This run uses the IHP SG13G2 PDK with a modified .lib file. The gates' delay, capacitance and power values were changed, so the results differ from those of the original IHP SG13G2. The other PDK files (.lef, .gds, wire RC) are unchanged.

--- src/rtl/auto_setting_param_if.sv ---
// Keypad/time-register bus for the time-setting engine: controls and current time in,
// working time and status out.
interface auto_setting_param_if;
  logic       en;
  logic [9:0] keypad;
  logic       sharp;
  logic [3:0] oHour10, oHour1, oMinute10, oMinute1, oSecond10, oSecond1;
  logic [3:0] hour10, hour1, minute10, minute1, second10, second1;
  logic       complete;
  logic       busy;
  logic       clamped;

  modport master (
    output en, keypad, sharp,
    output oHour10, oHour1, oMinute10, oMinute1, oSecond10, oSecond1,
    input  hour10, hour1, minute10, minute1, second10, second1,
    input  complete, busy, clamped
  );

  modport slave (
    input  en, keypad, sharp,
    input  oHour10, oHour1, oMinute10, oMinute1, oSecond10, oSecond1,
    output hour10, hour1, minute10, minute1, second10, second1,
    output complete, busy, clamped
  );
endinterface

--- src/rtl/auto_setting_param.sv ---
// Keypad time-setting engine: loads BCD hh:mm:ss, adds per-key steps with carry
// normalisation and hour wrap, presents the result on registered BCD outputs.
//
// state   | meaning
// --------+-------------------------------------------------------------
// S_IDLE  | waiting for en
// S_LOAD  | capture current time with per-digit clamping
// S_ARMED | waiting for key/sharp press edge
// S_ADD   | add selected step to sec/min/hour fields
// S_NRM_S | seconds carry into minutes
// S_NRM_M | minutes carry into hours
// S_NRM_H | hour wrap past HOUR_MAX
// S_DONE  | one-cycle complete pulse
module auto_setting_param #(
  parameter int HOUR_MAX = 23,
  parameter int STEP1_S  = 5,
  parameter int STEP2_S  = 10,
  parameter int STEP3_S  = 60
) (
  input logic                 clock,
  input logic                 reset,
  auto_setting_param_if.slave bus
);

  typedef enum logic [2:0] {
    S_IDLE, S_LOAD, S_ARMED, S_ADD, S_NRM_S, S_NRM_M, S_NRM_H, S_DONE
  } state_t;

  localparam logic [6:0] HMAX  = 7'(HOUR_MAX);
  localparam logic [6:0] HWRAP = 7'(HOUR_MAX + 1);
  localparam logic [6:0] ST1_S = 7'(STEP1_S % 60);
  localparam logic [6:0] ST1_M = 7'((STEP1_S / 60) % 60);
  localparam logic [6:0] ST1_H = 7'(STEP1_S / 3600);
  localparam logic [6:0] ST2_S = 7'(STEP2_S % 60);
  localparam logic [6:0] ST2_M = 7'((STEP2_S / 60) % 60);
  localparam logic [6:0] ST2_H = 7'(STEP2_S / 3600);
  localparam logic [6:0] ST3_S = 7'(STEP3_S % 60);
  localparam logic [6:0] ST3_M = 7'((STEP3_S / 60) % 60);
  localparam logic [6:0] ST3_H = 7'(STEP3_S / 3600);

  function automatic logic [3:0] clamp_dig(input logic [3:0] d, input logic [3:0] lim);
    return (d > lim) ? lim : d;
  endfunction

  function automatic logic [3:0] bcd_tens(input logic [6:0] v);
    logic [6:0] t;
    t = v / 7'd10;
    return t[3:0];
  endfunction

  function automatic logic [3:0] bcd_ones(input logic [6:0] v);
    logic [6:0] t;
    t = v % 7'd10;
    return t[3:0];
  endfunction

  state_t     state_q, state_d;
  logic [6:0] sec_q, min_q, hour_q;
  logic [6:0] sec_d, min_d, hour_d;
  logic [1:0] key_sel_q, key_sel_d;
  logic [9:0] key_prev_q;
  logic       sharp_prev_q;
  logic       clamp_d;
  logic [3:0] hour10_q, hour1_q, minute10_q, minute1_q, second10_q, second1_q;
  logic       complete_q, busy_q, clamped_q;

  // Press edge only: a clean one-hot word after an all-released cycle; keys 4..9 never act.
  logic       key_fresh;
  logic [3:0] key_ev;
  logic       sharp_ev;
  assign key_fresh = (key_prev_q == 10'd0) && $onehot(bus.keypad);
  assign key_ev    = key_fresh ? bus.keypad[3:0] : 4'd0;
  assign sharp_ev  = bus.sharp && !sharp_prev_q;

  logic [3:0] ld_h10, ld_h1, ld_m10, ld_m1, ld_s10, ld_s1;
  logic [6:0] hour_raw, hour_ld, min_ld, sec_ld;
  logic       any_clamp;

  always_comb begin
    ld_h10    = clamp_dig(bus.oHour10, 4'd9);
    ld_h1     = clamp_dig(bus.oHour1, 4'd9);
    ld_m10    = clamp_dig(bus.oMinute10, 4'd5);
    ld_m1     = clamp_dig(bus.oMinute1, 4'd9);
    ld_s10    = clamp_dig(bus.oSecond10, 4'd5);
    ld_s1     = clamp_dig(bus.oSecond1, 4'd9);
    hour_raw  = 7'(ld_h10) * 7'd10 + 7'(ld_h1);
    hour_ld   = (hour_raw > HMAX) ? HMAX : hour_raw;
    min_ld    = 7'(ld_m10) * 7'd10 + 7'(ld_m1);
    sec_ld    = 7'(ld_s10) * 7'd10 + 7'(ld_s1);
    any_clamp = (ld_h10 != bus.oHour10) || (ld_h1 != bus.oHour1) ||
                (ld_m10 != bus.oMinute10) || (ld_m1 != bus.oMinute1) ||
                (ld_s10 != bus.oSecond10) || (ld_s1 != bus.oSecond1) ||
                (hour_ld != hour_raw);
  end

  logic [6:0] step_s, step_m, step_h;

  always_comb begin
    step_s = ST1_S;
    step_m = ST1_M;
    step_h = ST1_H;
    case (key_sel_q)
      2'd2: begin step_s = ST2_S; step_m = ST2_M; step_h = ST2_H; end
      2'd3: begin step_s = ST3_S; step_m = ST3_M; step_h = ST3_H; end
      default: ;
    endcase
  end

  always_comb begin
    state_d   = state_q;
    sec_d     = sec_q;
    min_d     = min_q;
    hour_d    = hour_q;
    key_sel_d = key_sel_q;
    clamp_d   = 1'b0;
    case (state_q)
      S_IDLE: if (bus.en) state_d = S_LOAD;
      S_LOAD: begin
        if (!bus.en) state_d = S_IDLE;
        else begin
          sec_d   = sec_ld;
          min_d   = min_ld;
          hour_d  = hour_ld;
          clamp_d = any_clamp;
          state_d = S_ARMED;
        end
      end
      S_ARMED: begin
        if (!bus.en) state_d = S_IDLE;
        else if (sharp_ev) state_d = S_DONE;
        else if (key_ev[0]) begin
          sec_d  = 7'd0;
          min_d  = 7'd0;
          hour_d = 7'd0;
        end
        else if (key_ev[1]) begin key_sel_d = 2'd1; state_d = S_ADD; end
        else if (key_ev[2]) begin key_sel_d = 2'd2; state_d = S_ADD; end
        else if (key_ev[3]) begin key_sel_d = 2'd3; state_d = S_ADD; end
      end
      S_ADD: begin
        if (!bus.en) state_d = S_IDLE;
        else begin
          sec_d   = sec_q + step_s;
          min_d   = min_q + step_m;
          hour_d  = hour_q + step_h;
          state_d = S_NRM_S;
        end
      end
      S_NRM_S: begin
        if (!bus.en) state_d = S_IDLE;
        else begin
          if (sec_q >= 7'd60) begin
            sec_d = sec_q - 7'd60;
            min_d = min_q + 7'd1;
          end
          state_d = S_NRM_M;
        end
      end
      S_NRM_M: begin
        if (!bus.en) state_d = S_IDLE;
        else begin
          if (min_q >= 7'd60) begin
            min_d  = min_q - 7'd60;
            hour_d = hour_q + 7'd1;
          end
          state_d = S_NRM_H;
        end
      end
      S_NRM_H: begin
        if (!bus.en) state_d = S_IDLE;
        else begin
          if (hour_q > HMAX) hour_d = hour_q - HWRAP;
          state_d = S_ARMED;
        end
      end
      S_DONE:  state_d = S_IDLE;
      default: state_d = S_IDLE;
    endcase
  end

  always_ff @(posedge clock or negedge reset) begin
    if (!reset) begin
      state_q      <= S_IDLE;
      sec_q        <= 7'd0;
      min_q        <= 7'd0;
      hour_q       <= 7'd0;
      key_sel_q    <= 2'd1;
      key_prev_q   <= 10'd0;
      sharp_prev_q <= 1'b0;
      hour10_q     <= 4'd0;
      hour1_q      <= 4'd0;
      minute10_q   <= 4'd0;
      minute1_q    <= 4'd0;
      second10_q   <= 4'd0;
      second1_q    <= 4'd0;
      complete_q   <= 1'b0;
      busy_q       <= 1'b0;
      clamped_q    <= 1'b0;
    end else begin
      state_q      <= state_d;
      sec_q        <= sec_d;
      min_q        <= min_d;
      hour_q       <= hour_d;
      key_sel_q    <= key_sel_d;
      key_prev_q   <= bus.keypad;
      sharp_prev_q <= bus.sharp;
      // Encode from the next-state fields so digits land on the same edge as the fields.
      hour10_q     <= bcd_tens(hour_d);
      hour1_q      <= bcd_ones(hour_d);
      minute10_q   <= bcd_tens(min_d);
      minute1_q    <= bcd_ones(min_d);
      second10_q   <= bcd_tens(sec_d);
      second1_q    <= bcd_ones(sec_d);
      complete_q   <= (state_d == S_DONE);
      busy_q       <= (state_d == S_ADD) || (state_d == S_NRM_S) ||
                      (state_d == S_NRM_M) || (state_d == S_NRM_H);
      clamped_q    <= clamp_d;
    end
  end

  assign bus.hour10   = hour10_q;
  assign bus.hour1    = hour1_q;
  assign bus.minute10 = minute10_q;
  assign bus.minute1  = minute1_q;
  assign bus.second10 = second10_q;
  assign bus.second1  = second1_q;
  assign bus.complete = complete_q;
  assign bus.busy     = busy_q;
  assign bus.clamped  = clamped_q;

endmodule

--- src/flat_wrapper.sv ---
// flat-port wrapper written by rule: the top's interface ports become plain ports
module auto_setting_param_flat 
#(
  parameter int HOUR_MAX = 23,
  parameter int STEP1_S  = 5,
  parameter int STEP2_S  = 10,
  parameter int STEP3_S  = 60
)
  (clock, reset, bus_en, bus_keypad, bus_sharp, bus_oHour10, bus_oHour1, bus_oMinute10, bus_oMinute1, bus_oSecond10, bus_oSecond1, bus_hour10, bus_hour1, bus_minute10, bus_minute1, bus_second10, bus_second1, bus_complete, bus_busy, bus_clamped);
  auto_setting_param_if bus_i ();
  input logic clock;
  input logic reset;
  input wire logic [$bits(bus_i.en)-1:0] bus_en;
  input wire logic [$bits(bus_i.keypad)-1:0] bus_keypad;
  input wire logic [$bits(bus_i.sharp)-1:0] bus_sharp;
  input wire logic [$bits(bus_i.oHour10)-1:0] bus_oHour10;
  input wire logic [$bits(bus_i.oHour1)-1:0] bus_oHour1;
  input wire logic [$bits(bus_i.oMinute10)-1:0] bus_oMinute10;
  input wire logic [$bits(bus_i.oMinute1)-1:0] bus_oMinute1;
  input wire logic [$bits(bus_i.oSecond10)-1:0] bus_oSecond10;
  input wire logic [$bits(bus_i.oSecond1)-1:0] bus_oSecond1;
  output wire logic [$bits(bus_i.hour10)-1:0] bus_hour10;
  output wire logic [$bits(bus_i.hour1)-1:0] bus_hour1;
  output wire logic [$bits(bus_i.minute10)-1:0] bus_minute10;
  output wire logic [$bits(bus_i.minute1)-1:0] bus_minute1;
  output wire logic [$bits(bus_i.second10)-1:0] bus_second10;
  output wire logic [$bits(bus_i.second1)-1:0] bus_second1;
  output wire logic [$bits(bus_i.complete)-1:0] bus_complete;
  output wire logic [$bits(bus_i.busy)-1:0] bus_busy;
  output wire logic [$bits(bus_i.clamped)-1:0] bus_clamped;
  assign bus_i.en = bus_en;
  assign bus_i.keypad = bus_keypad;
  assign bus_i.sharp = bus_sharp;
  assign bus_i.oHour10 = bus_oHour10;
  assign bus_i.oHour1 = bus_oHour1;
  assign bus_i.oMinute10 = bus_oMinute10;
  assign bus_i.oMinute1 = bus_oMinute1;
  assign bus_i.oSecond10 = bus_oSecond10;
  assign bus_i.oSecond1 = bus_oSecond1;
  assign bus_hour10 = bus_i.hour10;
  assign bus_hour1 = bus_i.hour1;
  assign bus_minute10 = bus_i.minute10;
  assign bus_minute1 = bus_i.minute1;
  assign bus_second10 = bus_i.second10;
  assign bus_second1 = bus_i.second1;
  assign bus_complete = bus_i.complete;
  assign bus_busy = bus_i.busy;
  assign bus_clamped = bus_i.clamped;
  auto_setting_param #(.HOUR_MAX(HOUR_MAX), .STEP1_S(STEP1_S), .STEP2_S(STEP2_S), .STEP3_S(STEP3_S)) u_core (.clock(clock), .reset(reset), .bus(bus_i));
endmodule
--- config.mk ---
export PLATFORM = ihp-sg13g2
export DESIGN_NAME = auto_setting_param_flat
export DESIGN_NICKNAME = d
export VERILOG_FILES = /design/src/rtl/auto_setting_param_if.sv /design/src/rtl/auto_setting_param.sv /design/src/flat_wrapper.sv
export SDC_FILE = /design/constraint.sdc
export NUM_CORES = 1
export LEC_CHECK = 0
export ABC_AREA = 1
export BUFFER_PORTS_ARGS = -buffer_cell sg13g2_buf_4
export CAP_MARGIN = 20
export CORE_MARGIN = 22
export CORE_UTILIZATION = 54
export DETAILED_ROUTE_END_ITERATION = 7
export LIB_FILES = /design/modified/sg13g2_stdcell_typ_1p20V_25C.lib
export PLACE_DENSITY = 0.84
export SYNTH_ARGS = -nofsm -noshare
export SYNTH_HDL_FRONTEND = slang
export SYNTH_SLANG_ARGS = --single-unit
--- constraint.sdc ---
create_clock -name clock -period 2.12 [get_ports clock]
set_input_delay 0.424 -clock clock [delete_from_list [all_inputs] [get_ports clock]]
set_output_delay 0.424 -clock clock [all_outputs]
set_load 0.02 [all_outputs]
--- ihp-sg13g2_excerpts/config.mk ---
# From ihp-sg13g2/config.mk (excerpt)
# A value set with ?= is a default, which the design's own settings replace.
export DONT_USE_CELLS += \
sg13g2_lgcp_1 \
sg13g2_sighold \
sg13g2_slgcp_1 \
sg13g2_dfrbp_2
export CORE_MARGIN ?= 17.5
export PLACE_DENSITY ?= 0.65
export MIN_ROUTING_LAYER    ?= Metal2
export MAX_ROUTING_LAYER    ?= Metal5
--- ihp-sg13g2_excerpts/tech.lef ---
# From ihp-sg13g2/lef/sg13g2_tech.lef (excerpt)
LAYER Metal1
  TYPE ROUTING ;
  DIRECTION HORIZONTAL ;
  PITCH 0.42 ;
  WIDTH 0.16 ;
END Metal1
LAYER Metal2
  TYPE ROUTING ;
  DIRECTION VERTICAL ;
  PITCH 0.48 ;
  WIDTH 0.20 ;
END Metal2
LAYER Metal3
  TYPE ROUTING ;
  DIRECTION HORIZONTAL ;
  PITCH 0.42 ;
  WIDTH 0.20 ;
END Metal3
LAYER Metal4
  TYPE ROUTING ;
  DIRECTION VERTICAL ;
  PITCH 0.48 ;
  WIDTH 0.20 ;
END Metal4
LAYER Metal5
  TYPE ROUTING ;
  DIRECTION HORIZONTAL ;
  PITCH 0.42 ;
  WIDTH 0.20 ;
END Metal5
# From ihp-sg13g2/lef/sg13g2_stdcell.lef (excerpt)
SITE CoreSite
  CLASS CORE ;
  SIZE 0.48 BY 3.78 ;
END CoreSite
--- ihp-sg13g2_excerpts/setRC.tcl ---
# From ihp-sg13g2/setRC.tcl (excerpt)
# kohm/um and pF/um, for estimates until the routed wires are extracted.
set_layer_rc -layer Metal2 -resistance 2.53519E-03 -capacitance 1.69121E-04
set_layer_rc -layer Metal3 -resistance 1.54329E-03 -capacitance 1.82832E-04
set_layer_rc -layer Metal4 -resistance 6.31424E-04 -capacitance 1.66454E-04
set_layer_rc -layer Metal5 -resistance 6.84051E-04 -capacitance 8.57431E-05
set_wire_rc -signal -resistance 2.07259E-03 -capacitance 1.73072E-04
set_wire_rc -clock -resistance 2.48603E-03 -capacitance 1.44812E-04
--- ihp-sg13g2_excerpts/modified/cells.lib ---
/* Modified .lib (not the original IHP SG13G2 values) */
/* Excerpt of the modified library that the flow read. It holds, for a selection of cell families,
   the type with the most total area after synthesis of the first run. It also covers part of the
   worst setup path after synthesis of the first run. Delay tables are given for some arcs of that
   path, cut to the rows and columns near its slews and loads. Where several tables fit an arc's
   edges, the slowest sets its delay; tables that set no delay on this path are left out. The other
   tables are samples, cut to their first index points. Other cells, attributes and tables are
   omitted. */
/* /design/modified/sg13g2_stdcell_typ_1p20V_25C.lib (modified) */
library (sg13g2_stdcell_typ_1p20V_25C) {
  delay_model : table_lookup;
  capacitive_load_unit (1,pf);
  leakage_power_unit : "1pW";
  time_unit : "1ns";
  voltage_unit : "1V";
  input_threshold_pct_fall : 50;
  input_threshold_pct_rise : 50;
  nom_voltage : 1.2;
  output_threshold_pct_fall : 50;
  output_threshold_pct_rise : 50;
  slew_lower_threshold_pct_fall : 20;
  slew_lower_threshold_pct_rise : 20;
  slew_upper_threshold_pct_fall : 80;
  slew_upper_threshold_pct_rise : 80;
  power_lut_template (POWER_7x7ds1) {
    variable_1 : input_transition_time;
    variable_2 : total_output_net_capacitance;
  }
  lu_table_template (TIMING_DELAY_7x7ds1) {
    variable_1 : input_net_transition;
    variable_2 : total_output_net_capacitance;
  }
  power_lut_template (passive_POWER_7x1ds1) {
    variable_1 : input_transition_time;
  }
  cell (sg13g2_a21o_1) {
    area : 12.7008;
    cell_leakage_power : 123.471;
    pin (X) {
      direction : "output";
      function : "((A1*A2)+B1)";
      max_capacitance : 0.3;
      timing () {
        related_pin : "A1";
        timing_sense : positive_unate;
        timing_type : combinational;
        cell_rise (TIMING_DELAY_7x7ds1) {
          index_1 ("0.0186, 0.0966");
          index_2 ("0.001, 0.0234, 0.039");
          values ( \
            "0.0848071, 0.159033, 0.205247", \
            "0.122475, 0.196832, 0.243024" \
          );
        }
      }
    }
    pin (A1) {
      direction : "input";
      capacitance : 0.00263605;
    }
    pin (A2) {
      direction : "input";
      capacitance : 0.00272312;
    }
    pin (B1) {
      direction : "input";
      capacitance : 0.00255268;
    }
  }
  cell (sg13g2_and2_1) {
    area : 9.072;
    cell_leakage_power : 93.5748;
    pin (X) {
      direction : "output";
      function : "(A*B)";
      max_capacitance : 0.3;
      timing () {
        related_pin : "A";
        timing_sense : positive_unate;
        timing_type : combinational;
        cell_rise (TIMING_DELAY_7x7ds1) {
          index_1 ("0.0186, 0.0966");
          index_2 ("0.001, 0.0234, 0.039");
          values ( \
            "0.0835348, 0.170203, 0.225269", \
            "0.124094, 0.211989, 0.266959" \
          );
        }
      }
    }
    pin (A) {
      direction : "input";
      capacitance : 0.00261884;
    }
    pin (B) {
      direction : "input";
      capacitance : 0.0026122;
    }
  }
  cell (sg13g2_buf_8) {
    area : 23.5872;
    cell_leakage_power : 595.713;
    pin (X) {
      direction : "output";
      function : "A";
      max_capacitance : 2.4;
      timing () {
        related_pin : "A";
        timing_sense : positive_unate;
        timing_type : combinational;
        cell_rise (TIMING_DELAY_7x7ds1) {
          index_1 ("0.0186, 0.0966, 0.174");
          index_2 ("0.001, 0.1872");
          values ( \
            "0.0592226, 0.136434", \
            "0.0992992, 0.177757", \
            "0.125373, 0.205911" \
          );
        }
      }
    }
    pin (A) {
      direction : "input";
      capacitance : 0.00865144;
    }
  }
  cell (sg13g2_dfrbpq_1) {
    area : 48.9888;
    cell_leakage_power : 490.095;
    pin (Q) {
      direction : "output";
      function : "IQ";
      max_capacitance : 0.3;
      timing () {
        related_pin : "CLK";
        timing_sense : non_unate;
        timing_type : rising_edge;
        cell_rise (TIMING_DELAY_7x7ds1) {
          index_1 ("0.0186, 0.0966, 0.174");
          index_2 ("0.001, 0.0234");
          values ( \
            "0.2204, 0.312394", \
            "0.273375, 0.36618", \
            "0.309568, 0.402202" \
          );
        }
      }
    }
    pin (CLK) {
      direction : "input";
      capacitance : 0.00290816;
      internal_power () {
        rise_power (passive_POWER_7x1ds1) {
          index_1 ("0.0186, 0.0966");
          values ( \
            "0.015576, 0.0150313" \
          );
        }
      }
    }
    pin (D) {
      direction : "input";
      capacitance : 0.0014906;
    }
    pin (RESET_B) {
      direction : "input";
      capacitance : 0.00534099;
    }
    ff (IQ,IQN) {
      clear : "RESET_B'";
      clocked_on : "CLK";
      next_state : "D";
    }
  }
  cell (sg13g2_inv_1) {
    area : 5.4432;
    cell_leakage_power : 78.754;
    pin (Y) {
      direction : "output";
      function : "!(A)";
      max_capacitance : 0.3;
      timing () {
        related_pin : "A";
        timing_sense : negative_unate;
        timing_type : combinational;
        cell_rise (TIMING_DELAY_7x7ds1) {
          index_1 ("0.0186, 0.0966, 0.174");
          index_2 ("0.001, 0.0234, 0.039");
          values ( \
            "0.0205647, 0.0848969, 0.128137", \
            "0.0398334, 0.127379, 0.172342", \
            "0.0494593, 0.16103, 0.211237" \
          );
        }
      }
    }
    pin (A) {
      direction : "input";
      capacitance : 0.00349829;
    }
  }
  cell (sg13g2_nand2_1) {
    area : 7.2576;
    cell_leakage_power : 63.3716;
    pin (Y) {
      direction : "output";
      function : "!(A*B)";
      max_capacitance : 0.3;
      internal_power () {
        related_pin : "B";
        rise_power (POWER_7x7ds1) {
          index_1 ("0.0186, 0.0966");
          index_2 ("0.001, 0.0234, 0.039");
          values ( \
            "0.00243605, 0.0026203, 0.00258948", \
            "0.00224554, 0.0024503, 0.00245679" \
          );
        }
      }
    }
    pin (A) {
      direction : "input";
      capacitance : 0.00380943;
    }
    pin (B) {
      direction : "input";
      capacitance : 0.00393112;
    }
  }
  cell (sg13g2_nand2b_1) {
    area : 9.072;
    pin (Y) {
      direction : "output";
      function : "!(!A_N*B)";
      max_capacitance : 0.3;
      timing () {
        related_pin : "B";
        timing_sense : negative_unate;
        timing_type : combinational;
        cell_fall (TIMING_DELAY_7x7ds1) {
          index_1 ("0.0186, 0.0966");
          index_2 ("0.001, 0.0234, 0.039");
          values ( \
            "0.0276344, 0.0967294, 0.143417", \
            "0.0446534, 0.122615, 0.169978" \
          );
        }
      }
    }
    pin (A_N) {
      direction : "input";
      capacitance : 0.00295968;
    }
    pin (B) {
      direction : "input";
      capacitance : 0.00399349;
    }
  }
  cell (sg13g2_nor2_1) {
    area : 7.2576;
    cell_leakage_power : 56.388;
    pin (Y) {
      direction : "output";
      function : "!(A+B)";
      max_capacitance : 0.3;
      timing () {
        related_pin : "A";
        timing_sense : negative_unate;
        timing_type : combinational;
        cell_rise (TIMING_DELAY_7x7ds1) {
          index_1 ("0.0186, 0.0966");
          index_2 ("0.001, 0.0234");
          values ( \
            "0.0545323, 0.224792", \
            "0.0852938, 0.265252" \
          );
        }
      }
    }
    pin (A) {
      direction : "input";
      capacitance : 0.00273661;
    }
    pin (B) {
      direction : "input";
      capacitance : 0.00262715;
    }
  }
  cell (sg13g2_o21ai_1) {
    area : 9.072;
    cell_leakage_power : 154.501;
    pin (Y) {
      direction : "output";
      function : "!((A1+A2)*B1)";
      max_capacitance : 0.3;
      timing () {
        related_pin : "A2";
        timing_sense : negative_unate;
        timing_type : combinational;
        cell_rise (TIMING_DELAY_7x7ds1) {
          index_1 ("0.0186, 0.0966");
          index_2 ("0.001, 0.0234");
          values ( \
            "0.0444477, 0.164437", \
            "0.066802, 0.191514" \
          );
        }
      }
      internal_power () {
        related_pin : "B1";
        rise_power (POWER_7x7ds1) {
          index_1 ("0.0186, 0.0966");
          index_2 ("0.001, 0.0234, 0.039");
          values ( \
            "0.00193328, 0.00251954, 0.00251084", \
            "0.0017582, 0.0022501, 0.00229459" \
          );
        }
      }
    }
    pin (A1) {
      direction : "input";
      capacitance : 0.00306811;
    }
    pin (A2) {
      direction : "input";
      capacitance : 0.00303995;
    }
    pin (B1) {
      direction : "input";
      capacitance : 0.00292076;
    }
  }
  cell (sg13g2_or2_1) {
    area : 9.072;
    cell_leakage_power : 109.15;
    pin (X) {
      direction : "output";
      function : "(A+B)";
      max_capacitance : 0.3;
      timing () {
        related_pin : "A";
        timing_sense : positive_unate;
        timing_type : combinational;
        cell_rise (TIMING_DELAY_7x7ds1) {
          index_1 ("0.0186, 0.0966");
          index_2 ("0.001, 0.0234, 0.039");
          values ( \
            "0.0462207, 0.10032, 0.135935", \
            "0.0766949, 0.131223, 0.166881" \
          );
        }
      }
    }
    pin (A) {
      direction : "input";
      capacitance : 0.00266625;
    }
    pin (B) {
      direction : "input";
      capacitance : 0.00248089;
    }
  }
  cell (sg13g2_xnor2_1) {
    area : 14.5152;
    cell_leakage_power : 161.657;
    pin (Y) {
      direction : "output";
      function : "!(A^B)";
      max_capacitance : 0.3;
      timing () {
        related_pin : "B";
        timing_sense : positive_unate;
        timing_type : combinational;
        when : "A";
        cell_fall (TIMING_DELAY_7x7ds1) {
          index_1 ("0.0186, 0.0966, 0.174");
          index_2 ("0.001, 0.0234, 0.039");
          values ( \
            "0.0791339, 0.179509, 0.249493", \
            "0.114354, 0.217383, 0.287609", \
            "0.137223, 0.241525, 0.311727" \
          );
        }
      }
    }
    pin (A) {
      direction : "input";
      capacitance : 0.00545314;
    }
    pin (B) {
      direction : "input";
      capacitance : 0.00493566;
    }
  }
}
(results with the modified .lib)
======== Word level (Yosys, flattened, before mapping) ========
Cells that the tools add are included.
W data, S select, Z words.
word-level totals
  register bits after elaboration ......... 64
  output and inout bits ................... 27
operators by class
  add/subtract/negate cells ............... 19
  $mul .................................... 3
  divide/modulo/power cells ............... 6
  magnitude comparators ................... 10
  equality and inequality tests ........... 22
  multiplexer cells ....................... 54
  bitwise logic cells ..................... 2
  reduce and logical (&&, ||, !) cells .... 17
operator list
  kind                   count
  $mux W7                25
  $pmux W7 S4            2
  $pmux W7 S5            1
  $mux W3                10
  $add A7 B4 Y7          4
  $mux W4                7
  $eq A3 B3 Y1 const B   8
  $ne A4 B4 Y1           6
  $div A7 B4 Y7 const B  3
  $mod A7 B4 Y7 const B  3
  $pmux W3 S7            1
  $mul A4 B3 Y6 const B  3
  $add A4 B4 Y4          4
  $gt A4 B4 Y1 const B   4
  $add A7 B1 Y7 const B  2
  $ge A7 B6 Y1 const B   2
  $gt A7 B5 Y1 const B   2
  $sub A7 B6 Y7 const B  2
  $add A1 B1 Y2          5
  $logic_not A10 Y1      1
  $eq A3 B2 Y1 const B   3
  $logic_or A1 B1 Y1     9
  $gt A4 B3 Y1 const B   2
  $mux W2                4
  other kinds (15)       20

======== Depth between registers and ports, before layout ========
Gate-level depths: netlist of the first run.
  depth after elaboration ................. 18
  depth in mapped cells ................... 35
  gate-level depth less buffers ........... 34

======== Worst setup path after synthesis of the first run ========
Ideal clock, no wire load.
  kind .................................... input port to flip-flop
  start point ............................. input bus_keypad[2]
  end point ............................... register u_core.hour1_q[1], in the netlist u_core.bus.hour1[1]
  library setup time ...................... 0.177 ns
  arrival ................................. 2.054 ns
  required time ........................... 1.943 ns
  setup slack ............................. -0.111 ns
  stages .................................. 28
  path buffers ............................ 0
  cells stage by stage .................... inv_1 > nand2b_1 > nand2_1 > nand2b_1 > nand3_1 > nor2_1 > nand3_1 > nand2_2 > nand2_1 > inv_2 > nand3_1 > o21ai_1 > inv_2 > nand2b_2 > nand2_2 > inv_2 > nand3_1 > nand2_2 > inv_2 > o21ai_1 > nand2_2 > nand2_2 > nand2_2 > nand2b_2 > nand2_2 > nand2_1 > nand2_2 > xnor2_1
on the way
  cells in the longest elaborated chain, start to end .. 12
RTL lines
  what                                              RTL line                   RTL
  start, declared                                   flat_wrapper.sv:14         input wire logic [$bits(bus_i.keypad)-1:0] bus_keypad;
  $add A1 B1 Y2 (not written as such)               auto_setting_param.sv:71   assign key_fresh = (key_prev_q == 10'd0) && $onehot(bus.keypad);
  $add A4 B4 Y4 (not written as such) (3 in a row)  auto_setting_param.sv:71
  $eq A4 B1 Y1                                      auto_setting_param.sv:71
  $logic_and A1 B1 Y1                               auto_setting_param.sv:71
  $mux W4                                           auto_setting_param.sv:72   assign key_ev = key_fresh ? bus.keypad[3:0] : 4'd0;
  $mux W7                                           auto_setting_param.sv:131  else if (key_ev[0]) begin
  $mux W7                                           auto_setting_param.sv:130  else if (sharp_ev) state_d = S_DONE;
  $mux W7                                           auto_setting_param.sv:129  if (!bus.en) state_d = S_IDLE;
  $pmux W7 S4                                       auto_setting_param.sv:116  case (state_q)
  via u_core.hour_d[6]                              auto_setting_param.sv:59   logic [6:0] sec_d, min_d, hour_d;
  $mod A7 B4 Y7                                     auto_setting_param.sv:53   t = v % 7'd10;
  end signal, assigned                              auto_setting_param.sv:209  hour1_q <= bcd_ones(hour_d);
  end, declared                                     auto_setting_param.sv:64   logic [3:0] hour10_q, hour1_q, minute10_q, minute1_q, second10_q, second1_q;
The timed path passes the listed nets, and every way through them passes these cells.
A chain may end at the register's enable or synchronous reset.

======== Final worst setup path of the first run ========
  start point ............................. register u_core.min_q[2]
  end point ............................... register u_core.hour1_q[1], in the netlist u_core.bus.hour1[1]
on the way
  cells in the longest elaborated chain, start to end .. 5
RTL lines
  what                    RTL line                   RTL
  start, declared         auto_setting_param.sv:58   logic [6:0] sec_q, min_q, hour_q;
  start signal, assigned  auto_setting_param.sv:202  min_q <= min_d;
  $ge A7 B6 Y1            auto_setting_param.sv:162  if (min_q >= 7'd60) begin
  $mux W7                 auto_setting_param.sv:162
  $mux W7                 auto_setting_param.sv:160  if (!bus.en) state_d = S_IDLE;
  $pmux W7 S4             auto_setting_param.sv:116
  via u_core.hour_d[6]    auto_setting_param.sv:59
  $mod A7 B4 Y7           auto_setting_param.sv:53
The timed path passes the listed nets, and every way through them passes these cells.

======== The excerpt's cells in the synthesized netlist of the first run ========
cells by type
  cell type                      count  total area (um2)
  dfrbpq_1                       61     2988.3
  nand2_1                        207    1502.3
  o21ai_1                        76     689.5
  inv_1                          122    664.1
  nand2b_1                       38     344.7
  a21o_1                         13     165.1
  xnor2_1                        8      116.1
  nor2_1                         15     108.9
  buf_8                          3      70.8
  or2_1                          5      45.4
  and2_1                         1      9.1
  types not in the excerpt (15)  178    1718.2
  total                          727    8422.4

======== Worst setup path after synthesis of the first run, arc by arc ========
Ideal clock, no wire load.
start of the path
  kind .................................... input port to flip-flop
  input arrival ........................... 0.4240 ns
arcs
  cell type         pins      edge in and out  input slew (ns)  fanout  load capacitance (pF)  arc delay (ns)
  inv_1             A -> Y    fall -> rise     0.0000           2       0.0073                 0.0325
  nand2b_1          B -> Y    rise -> fall     0.0340           2       0.0066                 0.0488
  nand2_1           A -> Y    fall -> rise     0.0392           3       0.0141                 0.0505
  nand2b_1          A_N -> Y  rise -> rise     0.0532           1       0.0041                 0.0555
  nand3_1           B -> Y    rise -> fall     0.0293           1       0.0028                 0.0494
  nor2_1            A -> Y    fall -> rise     0.0373           2       0.0077                 0.1136
  nand3_1           A -> Y    rise -> fall     0.1100           1       0.0073                 0.0835
  nand2_2           A -> Y    fall -> rise     0.0706           8       0.0302                 0.0622
  nand2_1           A -> Y    rise -> fall     0.0592           2       0.0097                 0.0600
  inv_2             A -> Y    fall -> rise     0.0527           6       0.0204                 0.0579
  nand3_1           A -> Y    rise -> fall     0.0537           2       0.0066                 0.0664
  o21ai_1           A2 -> Y   fall -> rise     0.0622           3       0.0152                 0.1349
  [... 4 more ...]  -         -                -                -       -                      -
  nand3_1           A -> Y    rise -> fall     0.0346           2       0.0110                 0.0811
  nand2_2           A -> Y    fall -> rise     0.0843           3       0.0148                 0.0453
  inv_2             A -> Y    rise -> fall     0.0376           2       0.0057                 0.0277
  o21ai_1           A2 -> Y   fall -> rise     0.0184           2       0.0116                 0.1011
  nand2_2           A -> Y    rise -> fall     0.1131           3       0.0139                 0.0634
  nand2_2           B -> Y    fall -> rise     0.0497           2       0.0090                 0.0343
  nand2_2           A -> Y    rise -> fall     0.0272           3       0.0148                 0.0446
  nand2b_2          B -> Y    fall -> rise     0.0443           1       0.0075                 0.0269
  nand2_2           A -> Y    rise -> fall     0.0247           2       0.0072                 0.0316
  nand2_1           A -> Y    fall -> rise     0.0262           1       0.0075                 0.0321
  nand2_2           A -> Y    rise -> fall     0.0381           5       0.0168                 0.0508
  xnor2_1           B -> Y    fall -> fall     0.0467           1       0.0015                 0.0941
end of the path
  arrival ................................. 2.0544 ns
  required time ........................... 1.9434 ns
  setup slack ............................. -0.1109 ns

(results with the modified .lib)
==> results.py, run 1 <==
metrics = {
    "final_layout": {
        "final_cell_count_no_fill": 1084,
        "n_antenna_cell": 0,
        "layout-drive-gt1-share_pct": 20.8,
        "fin_util_pct": 80.0,
        "fillerInstances": 640,
        "final_common_cell": "buf_1",
        "layout_common_cells": "buf_1, nand2_1, inv_1, nand3_1, o21ai_1",
        "syn_to_final_growth_pct": 43.4,
        "final_nets": 1121,
    },
    "run_status": {
        "status": "complete, but fails checks",
        "violations": "max-fanout violations, negative setup slack",
    },
    "power": {
        "power_density_nw_per_um2": 588,
        "vdd_ir_drop_max_v": 0.0113,
        "cellLeakagePower_uw": 0.260,
    },
    "floorplanning": {
        "start_util_pct": 55.8,
        "core-area_sq_um": 15100,
        "fp-row-count": 32,
        "die_h_um": 169,
        "nWellTaps": 0,
        "die_w_um": 169,
        "fp.dieArea_sq_um": 28500,
        "io_pins": 65,
    },
    "sta": {
        "hold_viol_final": 0,
        "setup_viol": 13,
        "max_slew_margin_pct": 89.5,
        "fin_skew_ps": 8.44,
        "final-max-slew-violation-count": 0,
        "rsz0062_at_grt": "true",
        "period_share_pct": 109,
        "postLayoutSetupSlackWorst_ps": -181,
        "tightest_slew_ps": 263,
        "holdWs_ps": 178,
        "fmax_ghz": 0.435,
        "setup_tns_ps": -1680,
        "drv_fanout": 1,
        "min_period_ps": 2300,
    },
    "global_route": {
        "grt_max_degree": 17,
        "grt.overflow.total": 0,
        "grt_use_total_pct": 10.3,
        "antenna_found_initial": 0,
        "grt_pass1_vias": 5501,
        "grt_pass1_wl_um": 34400,
    },
    "placed_design": {
        "place_congestion": 0.519,
        "placed_cells": 1001,
        "dp_hpwl_um": 16400,
        "pre_cts_slack_ps": -355,
        "port_buffers": 64,
    },
    "hold_path": {
        "holdPathEnd": "u_core.key_prev_q[2]",
        "hold_start": "bus_keypad[2]",
        "holdPathStages": 1,
        "min_path_type": "in -> reg",
    },
    "critical_path": {
        "worst_setup_path_start_kind": "flop",
        "slowest_delay_ps": 270,
        "worstPathMaxFanout": 5,
        "timing.rr.end": "u_core.bus.hour1[1]",
        "reg2reg_depth": 30,
        "cp_common_cell": "nand2_2",
        "crit_family": "simple AND/OR/NAND/NOR gates",
        "slowest_stage": "dfrbpq_2",
        "r2r_start": "u_core.min_q[2]",
        "rrSetupSlack_ps": -180,
        "cp_num_buf_inv": 7,
        "cp.arrival_ps": 2490,
        "end_kind": "flop",
        "crit_required_ps": 2310,
        "criticalPathCategory": "reg -> reg",
    },
    "yosys": {
        "synth.cell_area_sq_um": 8420,
        "avgSynthCellArea_sq_um": 11.6,
        "ys_seq_area_share_pct": 35.5,
        "synthDistinctLibCells": 26,
        "syn_inst": 727,
        "syn_nets": 765,
        "synth-seq-cells": 61,
        "synth_warnings": 1,
    },
    "cts": {
        "cts_made_buffers": 17,
        "cts.reportedPaths.clkPinSlew_ps": 40,
        "cts_tree": "done",
        "clk_path_buf_depth": 2,
        "hold_buffers": 0,
        "cts.sinks": 61,
        "htreeDepth": 4,
        "insertion_delay_ps": 360,
        "cts_root_buf": "buf_4",
    },
    "drt": {
        "wl_um": 21900,
        "drcViolationCount": 0,
        "dr.pass1.iters": 4,
        "vias": 6183,
        "drtIter0Drc": 570,
        "wl_per_cell_um": 20.2,
        "viasPerCell": 5.70,
        "ant_nets": 0,
    },
    "flow_run": {
        "max-cap-violations": 0,
    },
}
## logic make-up (layout without fill, tap and decap cells)
kind of cell	after synthesis	in the layout	share of synthesized area [%]
DFF	61	61	35.5
AOI/OAI and AO/OA	98	98	11.2
xor gates and xnor gates	13	13	2.24
buffers and inverters	151	508	11.2
and+or+nand+nor	404	404	39.9
## state kept, by name (all words and copies together) (netlist names), 4 cells and up
register and flops:
u_core.key_prev_q 10, u_core.hour_q 7, u_core.min_q 7, u_core.sec_q 7, u_core.bus.hour10 4, u_core.bus.minute10 4, u_core.bus.second10 4
## stage by stage
step / area [sq um] / power, uW
finish: 12100 / 7100
global route: 12100 / 7450
global placement: 10900 / 5490
CTS: 11800 / 6880
floorplan: 8460 / 4660
detailed placement: 10900 / 5640
## cell type report
| class | instances | area, sq um | share of cell area, % |
|---|---|---|---|
| inverters | 138 | 838 | 6.94 |
| flip-flops and latches | 61 | 3000 | 24.8 |
| clock buffers | 20 | 419 | 3.47 |
| multi-input cells | 515 | 4680 | 38.8 |
| repair buffers | 350 | 3140 | 26.0 |
## worst max path at each step
| stage | startpoint | endpoint | slack (ps) | depth (start not counted) |
|---|---|---|---|---|
| floorplan | u_core.min_q[2] | u_core.bus.hour1[1] | -60 | 31 |
| global placement | bus_keypad[9] | u_core.bus.minute1[2] | -210 | 28 |
| detailed placement | bus_keypad[7] | u_core.bus.second1[3] | -350 | 29 |
| CTS | u_core.min_q[2] | u_core.bus.hour1[1] | -50 | 30 |
| global route | u_core.min_q[2] | u_core.bus.hour1[1] | -350 | 30 |
| finish | u_core.min_q[2] | u_core.bus.hour1[1] | -180 | 30 |
## synth_stat cells
cell type / n / area, sq um
a21o_1: 13 / 165
a21oi_1: 8 / 72.6
a221oi_1: 1 / 14.5
and2_1: 1 / 9.07
buf_1: 8 / 58.1
buf_2: 2 / 18.1
buf_8: 3 / 70.8
dfrbpq_1: 61 / 2990
inv_1: 122 / 664
inv_2: 12 / 87.1
inv_4: 4 / 43.5
nand2_1: 207 / 1500
nand2_2: 18 / 196
nand2b_1: 38 / 345
nand2b_2: 3 / 43.5
nand3_1: 93 / 844
nand3b_1: 7 / 88.9
nand4_1: 13 / 142
nor2_1: 15 / 109
nor2_2: 1 / 10.9
nor2b_1: 1 / 9.07
nor3_1: 2 / 18.1
o21ai_1: 76 / 689
or2_1: 5 / 45.4
xnor2_1: 8 / 116
xor2_1: 5 / 72.6
## where the power goes
part	internal, uW	switching (uW)	total, uW
clock network	638	346	985
logic	1410	1690	3100
registers	2890	125	3020
total	4940	2160	7100
## timing repair
| action | 4_1_cts | 5_1_grt |
|---|---|---|
| setup endpoints to repair | 12 | 14 |
| pin swaps | 35 | 22 |
| resized for setup | 42 | 41 |
| setup buffers | 48 | 21 |
## routing by layer
layer | global-route usage (%) | vias up | wire length (um)
Metal1 | - | 3051 | -
Metal2 | 29.7 | 2719 | 12000
Metal3 | 12.7 | 406 | 7590
Metal4 | 0.810 | 7 | 2290
Metal5 | 0 | - | 29
(Power assumes the default switching activity.)
==> run 2, diff against run 1 <==
SETUP_SLACK_MARGIN = 0.1   (was not set)
(results with the modified .lib)
==> run 2 against run 1 <==
The run still ends with max-fanout violations, negative setup slack unresolved. Wire length shrank 0.47%. Cell count fell by 1.3%. Register-to-register slack worse by 60 ps. Core utilization fell by 0.88 points. Clock power is 0.6% lower. Sequential cell count unchanged. Largest cell class unchanged.
==> results.py, run 2 (synthesis results as in run 1) <==
metrics = {
    "run_status": {
        "status": "complete, but fails checks",
        "violations": "max-fanout violations, negative setup slack",
    },
    "critical_path": {
        "end_kind": "flop",
        "crit_family": "buffers and inverters",
        "cp_common_cell": "buf_1",
        "rrSetupSlack_ps": -240,
        "slowest_delay_ps": 340,
        "worst_setup_path_start_kind": "flop",
        "crit_required_ps": 2320,
        "cp.arrival_ps": 2560,
        "reg2reg_depth": 27,
        "cp_num_buf_inv": 19,
        "criticalPathCategory": "reg -> reg",
        "slowest_stage": "dfrbpq_2",
        "timing.rr.end": "u_core.bus.second10[3]",
        "worstPathMaxFanout": 6,
        "r2r_start": "u_core.key_sel_q[1]",
    },
    "drt": {
        "route.metal4.wl_um": 2210,
        "wl_metal3_um": 7240,
        "dr.pass1.iters": 4,
        "viasPerCell": 5.68,
        "drtIter0Drc": 405,
        "vias": 6081,
        "wl_per_cell_um": 20.3,
        "wl_um": 21800,
        "drcViolationCount": 0,
        "ant_nets": 0,
        "drt-metal2-wl_um": 12200,
    },
    "final_layout": {
        "final_common_cell": "buf_1",
        "largest_reg_flops": 10,
        "syn_to_final_growth_pct": 41.8,
        "layout_common_cells": "buf_1, nand2_1, inv_1, nand3_1, o21ai_1",
        "final_cell_area_sq_um": 11900,
        "final_nets": 1107,
        "layout-drive-gt1-share_pct": 19.5,
        "final_cell_count_no_fill": 1070,
        "n_antenna_cell": 0,
        "regMostFlops": "u_core.key_prev_q",
    },
    "sta": {
        "period_share_pct": 111,
        "postLayoutSetupSlackWorst_ps": -244,
        "setup_viol": 15,
        "drv_fanout": 1,
        "setup_tns_ps": -2530,
        "min_period_ps": 2360,
        "fmax_ghz": 0.423,
        "tightest_slew_ps": 274,
        "hold_viol_final": 0,
        "max_slew_margin_pct": 89.1,
        "rsz0062_at_grt": "true",
        "fin_skew_ps": 5.39,
        "final-max-slew-violation-count": 0,
    },
    "floorplanning": {
        "io_pins": 65,
        "die_h_um": 169,
        "fp-row-count": 32,
        "start_util_pct": 55.8,
        "nWellTaps": 0,
        "fp.dieArea_sq_um": 28500,
        "die_w_um": 169,
        "core-area_sq_um": 15100,
    },
    "cts": {
        "htreeDepth": 4,
        "cts.sinks": 61,
        "clk_path_buf_depth": 2,
        "cts_root_buf": "buf_4",
        "cts_tree": "done",
        "hold_buffers": 0,
        "cts_made_buffers": 17,
        "insertion_delay_ps": 360,
        "cts.reportedPaths.clkPinSlew_ps": 30,
    },
    "power": {
        "cellLeakagePower_uw": 0.264,
        "p_total_uw": 6990,
        "power_density_nw_per_um2": 585,
        "vdd_ir_drop_max_v": 0.0118,
    },
    "placed_design": {
        "dp_hpwl_um": 16400,
        "placed_cells": 988,
        "place_congestion": 0.500,
        "port_buffers": 64,
        "pre_cts_slack_ps": -312,
        "dpl_cell_area_sq_um": 10900,
    },
    "global_route": {
        "grt_max_degree": 17,
        "grt_pass1_vias": 5556,
        "use_metal2_pct": 29.2,
        "antenna_found_initial": 0,
        "grt_use_total_pct": 10.0,
        "use_metal3_pct": 12.0,
        "grt.busiest_layer": "Metal2",
        "grt_use_metal4_pct": 1.25,
        "grt.overflow.total": 0,
        "grt_pass1_wl_um": 33700,
    },
    "hold_path": {
        "holdPathEnd": "u_core.key_prev_q[6]",
        "hold_start": "bus_keypad[6]",
        "holdPathStages": 1,
        "min_path_type": "in -> reg",
    },
    "flow_run": {
        "max-cap-violations": 0,
    },
}
## run 2: cell types whose count changed in the layout (fill, tap and decap cells not counted), sizes merged
cell	delta
buf	-14
## run 2: power by group
part,internal (uW),switching (uW)
combinational,1320,1650
clock,638,340
sequential,2900,142
total,4860,2130
## run 2: per-stage QoR
step	hold WS (ps)	util (%)
6_report	177	79.1
3_3_place_gp	423	72.2
4_1_cts	160	77.3
5_1_grt	139	79.1
3_5_place_dp	434	72.2
2_1_floorplan	371	-
## run 2: layout make-up
| type | instances | area (sq um) |
|---|---|---|
| multi-input combinational | 515 | 4690 |
| fill | 640 | 3150 |
| sequential | 61 | 3000 |
| timing repair buffer | 336 | 2990 |
| inverter | 138 | 838 |
| clock buffer | 20 | 419 |
## run 2: how the worst max path moves through the flow
stage / from / endpoint / slack (ps) / depth (start not counted)
finish: u_core.key_sel_q[1] / u_core.bus.second10[3] / -240 / 27
global route: u_core.key_sel_q[1] / u_core.bus.second10[3] / -410 / 27
CTS: u_core.min_q[2] / u_core.bus.hour1[1] / -60 / 31
detailed placement: bus_oHour10[2] / u_core.bus.hour1[1] / -310 / 23
global placement: bus_keypad[9] / u_core.bus.second1[3] / -180 / 28
floorplan: u_core.min_q[2] / u_core.bus.hour1[1] / -60 / 31
## run 2: layer usage
metal	part of all wire, %	vias up
Metal5	0.36	-
Metal2	56	2645
Metal3	33	381
Metal1	-	3044
Metal4	10	11
## run 2: repair_timing
item | in CTS | in global routing
setup endpoints to repair | 14 | 18
setup buffers | 39 | 23
gates cloned | 0 | 0
pin swaps | 21 | 29
resized for setup | 28 | 33
hold endpoints to repair | 0 | 0
==> run 3, diff against run 2 <==
BUFFER_PORTS_ARGS = -buffer_cell sg13g2_buf_2   (was -buffer_cell sg13g2_buf_4)
(results with the modified .lib)
==> run 3 against run 2 <==
The run still ends with max-fanout violations, negative setup slack unresolved. Total power down 0.92%. Count of clock-buffer cells in the layout unchanged. Register-to-register slack worse by 140 ps. Non-clock buffer count up 15. Sequential power about the same. Cell area down 2.5%. Wire length up 6.8%. Critical endpoint is now u_core.bus.busy. Largest power group unchanged. Highest routed layer unchanged.
==> results.py, run 3 (synthesis results as in run 1) <==
metrics = {
    "critical_path": {
        "crit_end": "u_core.bus.busy",
        "criticalPathCategory": "reg -> reg",
        "cp_common_cell": "buf_1",
        "worst_setup_path_start_kind": "flop",
        "end_kind": "flop",
        "reg2reg_depth": 28,
        "rrSetupSlack_ps": -380,
        "crit_required_ps": 2310,
        "worst-path-stages": 28,
        "startpoint": "u_core.key_prev_q[0]",
        "slowest_stage": "dfrbpq_1",
        "r2r_start": "u_core.key_prev_q[0]",
        "slowest_delay_ps": 260,
        "cp.arrival_ps": 2700,
        "worstPathMaxFanout": 5,
        "cp_num_buf_inv": 19,
        "timing.rr.end": "u_core.bus.busy",
        "crit_family": "buffers and inverters",
    },
    "final_layout": {
        "final_cell_area_sq_um": 11700,
        "layout-drive-gt1-share_pct": 18.9,
        "syn_to_final_growth_pct": 38.3,
        "fin_util_pct": 77.2,
        "largest_reg_flops": 10,
        "final_common_cell": "buf_1",
        "final_nets": 1122,
        "n_antenna_cell": 0,
        "layout_common_cells": "buf_1, nand2_1, inv_1, nand3_1, buf_2",
        "regMostFlops": "u_core.key_prev_q",
    },
    "power": {
        "cellLeakagePower_uw": 0.275,
        "seq_power_share_pct": 43.5,
        "switchingPower_uw": 2140,
        "pwr-share-comb_pct": 42.2,
        "power_density_nw_per_um2": 594,
        "vdd_ir_drop_max_v": 0.0134,
        "pwr-share-clk_pct": 14.3,
        "intPower_uw": 4780,
        "p_sw_share_pct": 31.0,
    },
    "placed_design": {
        "port_buffers": 64,
        "dpl_cell_area_sq_um": 10600,
        "place_congestion": 0.518,
        "dp_hpwl_um": 16700,
    },
    "drt": {
        "ant_nets": 0,
        "wl_metal3_um": 7720,
        "wl_um": 23200,
        "route.metal4.wl_um": 3290,
        "viasPerCell": 5.85,
        "vias": 6345,
        "dr.pass1.iters": 5,
        "drcViolationCount": 0,
        "drt-metal2-wl_um": 12200,
        "wl_per_cell_um": 21.4,
        "drtIter0Drc": 576,
    },
    "sta": {
        "min_period_ps": 2500,
        "tightest_slew_ps": 272,
        "hold_viol_final": 0,
        "postLayoutSetupSlackWorst_ps": -384,
        "setup_viol": 20,
        "rsz0062_at_grt": "true",
        "fmax_ghz": 0.399,
        "period_share_pct": 118,
        "drv_fanout": 1,
        "max_slew_margin_pct": 89.2,
        "fin_skew_ps": 7.90,
        "final-max-slew-violation-count": 0,
    },
    "global_route": {
        "grt_pass1_wl_um": 35700,
        "grt_max_degree": 17,
        "grt_use_metal4_pct": 1.86,
        "grt_use_total_pct": 10.6,
        "grt.busiest_layer": "Metal2",
        "grt.overflow.total": 0,
        "use_metal3_pct": 12.6,
        "antenna_found_initial": 0,
        "grt_pass1_vias": 5715,
        "use_metal2_pct": 30.6,
    },
    "cts": {
        "cts_tree": "done",
        "clk_path_buf_depth": 2,
        "insertion_delay_ps": 360,
        "cts.reportedPaths.clkPinSlew_ps": 40,
        "htreeDepth": 4,
        "cts_made_buffers": 17,
        "cts.sinks": 61,
        "cts_root_buf": "buf_4",
    },
    "hold_path": {
        "min_path_type": "in -> reg",
    },
    "floorplanning": {
        "nWellTaps": 0,
        "io_pins": 65,
        "die_h_um": 169,
        "fp-row-count": 32,
        "fp.dieArea_sq_um": 28500,
        "die_w_um": 169,
        "core-area_sq_um": 15100,
        "start_util_pct": 55.8,
    },
    "run_status": {
        "violations": "max-fanout violations, negative setup slack",
        "status": "complete, but fails checks",
    },
    "flow_run": {
        "max-cap-violations": 0,
    },
}
[run 3: worst min path at each step]
stage | startpoint | to | slack [ps] | cells past startpoint
after detailed placement | u_core.hour_q[0] | u_core.hour_q[0] | 420 | 2
after floorplan | u_core.key_sel_q[0] | u_core.key_sel_q[0] | 370 | 2
after global placement | u_core.hour_q[0] | u_core.hour_q[0] | 420 | 2
final | bus_keypad[8] | u_core.key_prev_q[8] | 190 | 1
after CTS | bus_keypad[8] | u_core.key_prev_q[8] | 180 | 1
after global routing | bus_keypad[8] | u_core.key_prev_q[8] | 160 | 1
[run 3: metal layers]
| layer | vias to the layer above | part of all wire (%) |
|---|---|---|
| Metal1 | 3066 | - |
| Metal4 | 2 | 14 |
| Metal2 | 2796 | 53 |
| Metal3 | 481 | 33 |
| Metal5 | - | 0.099 |
[run 3: power groups by stage]
stage	sequential (uW)	clock, uW	combinational [uW]
4_1_cts	3010	993	2720
5_1_grt	3040	1050	3160
3_5_place_dp	3030	0	2580
3_3_place_gp	3020	0	2420
6_report	3010	989	2920
2_1_floorplan	3100	0	1600
[run 3: final cells by class]
type                       instances  area [sq um]
clock buffer                      20           419
fill                             655          3440
inverter                         138           826
multi-input combinational        515          4650
sequential                        61          3000
timing repair buffer             351          2760
[run 3: stage by stage]
stage                     std cells  setup slack (ps)  hold WS (ps)  TNS, ps  total power [uW]
final                          1085              -384           190    -5330              6920
after detailed placement       1002              -376           422    -4460              5600
after CTS                      1067              -108           184    -1170              6720
after floorplan                 727             -62.2           371     -117              4700
after global placement         1002              -241           416    -2320              5430
after global routing           1085              -484           164    -8190              7250
[run 3: timing repair]
item,in CTS,in global routing
setup buffers,45,18
pin swaps,33,27
endpoints found under the setup margin,15,23
gates resized for setup,29,17
hold buffers,0,0
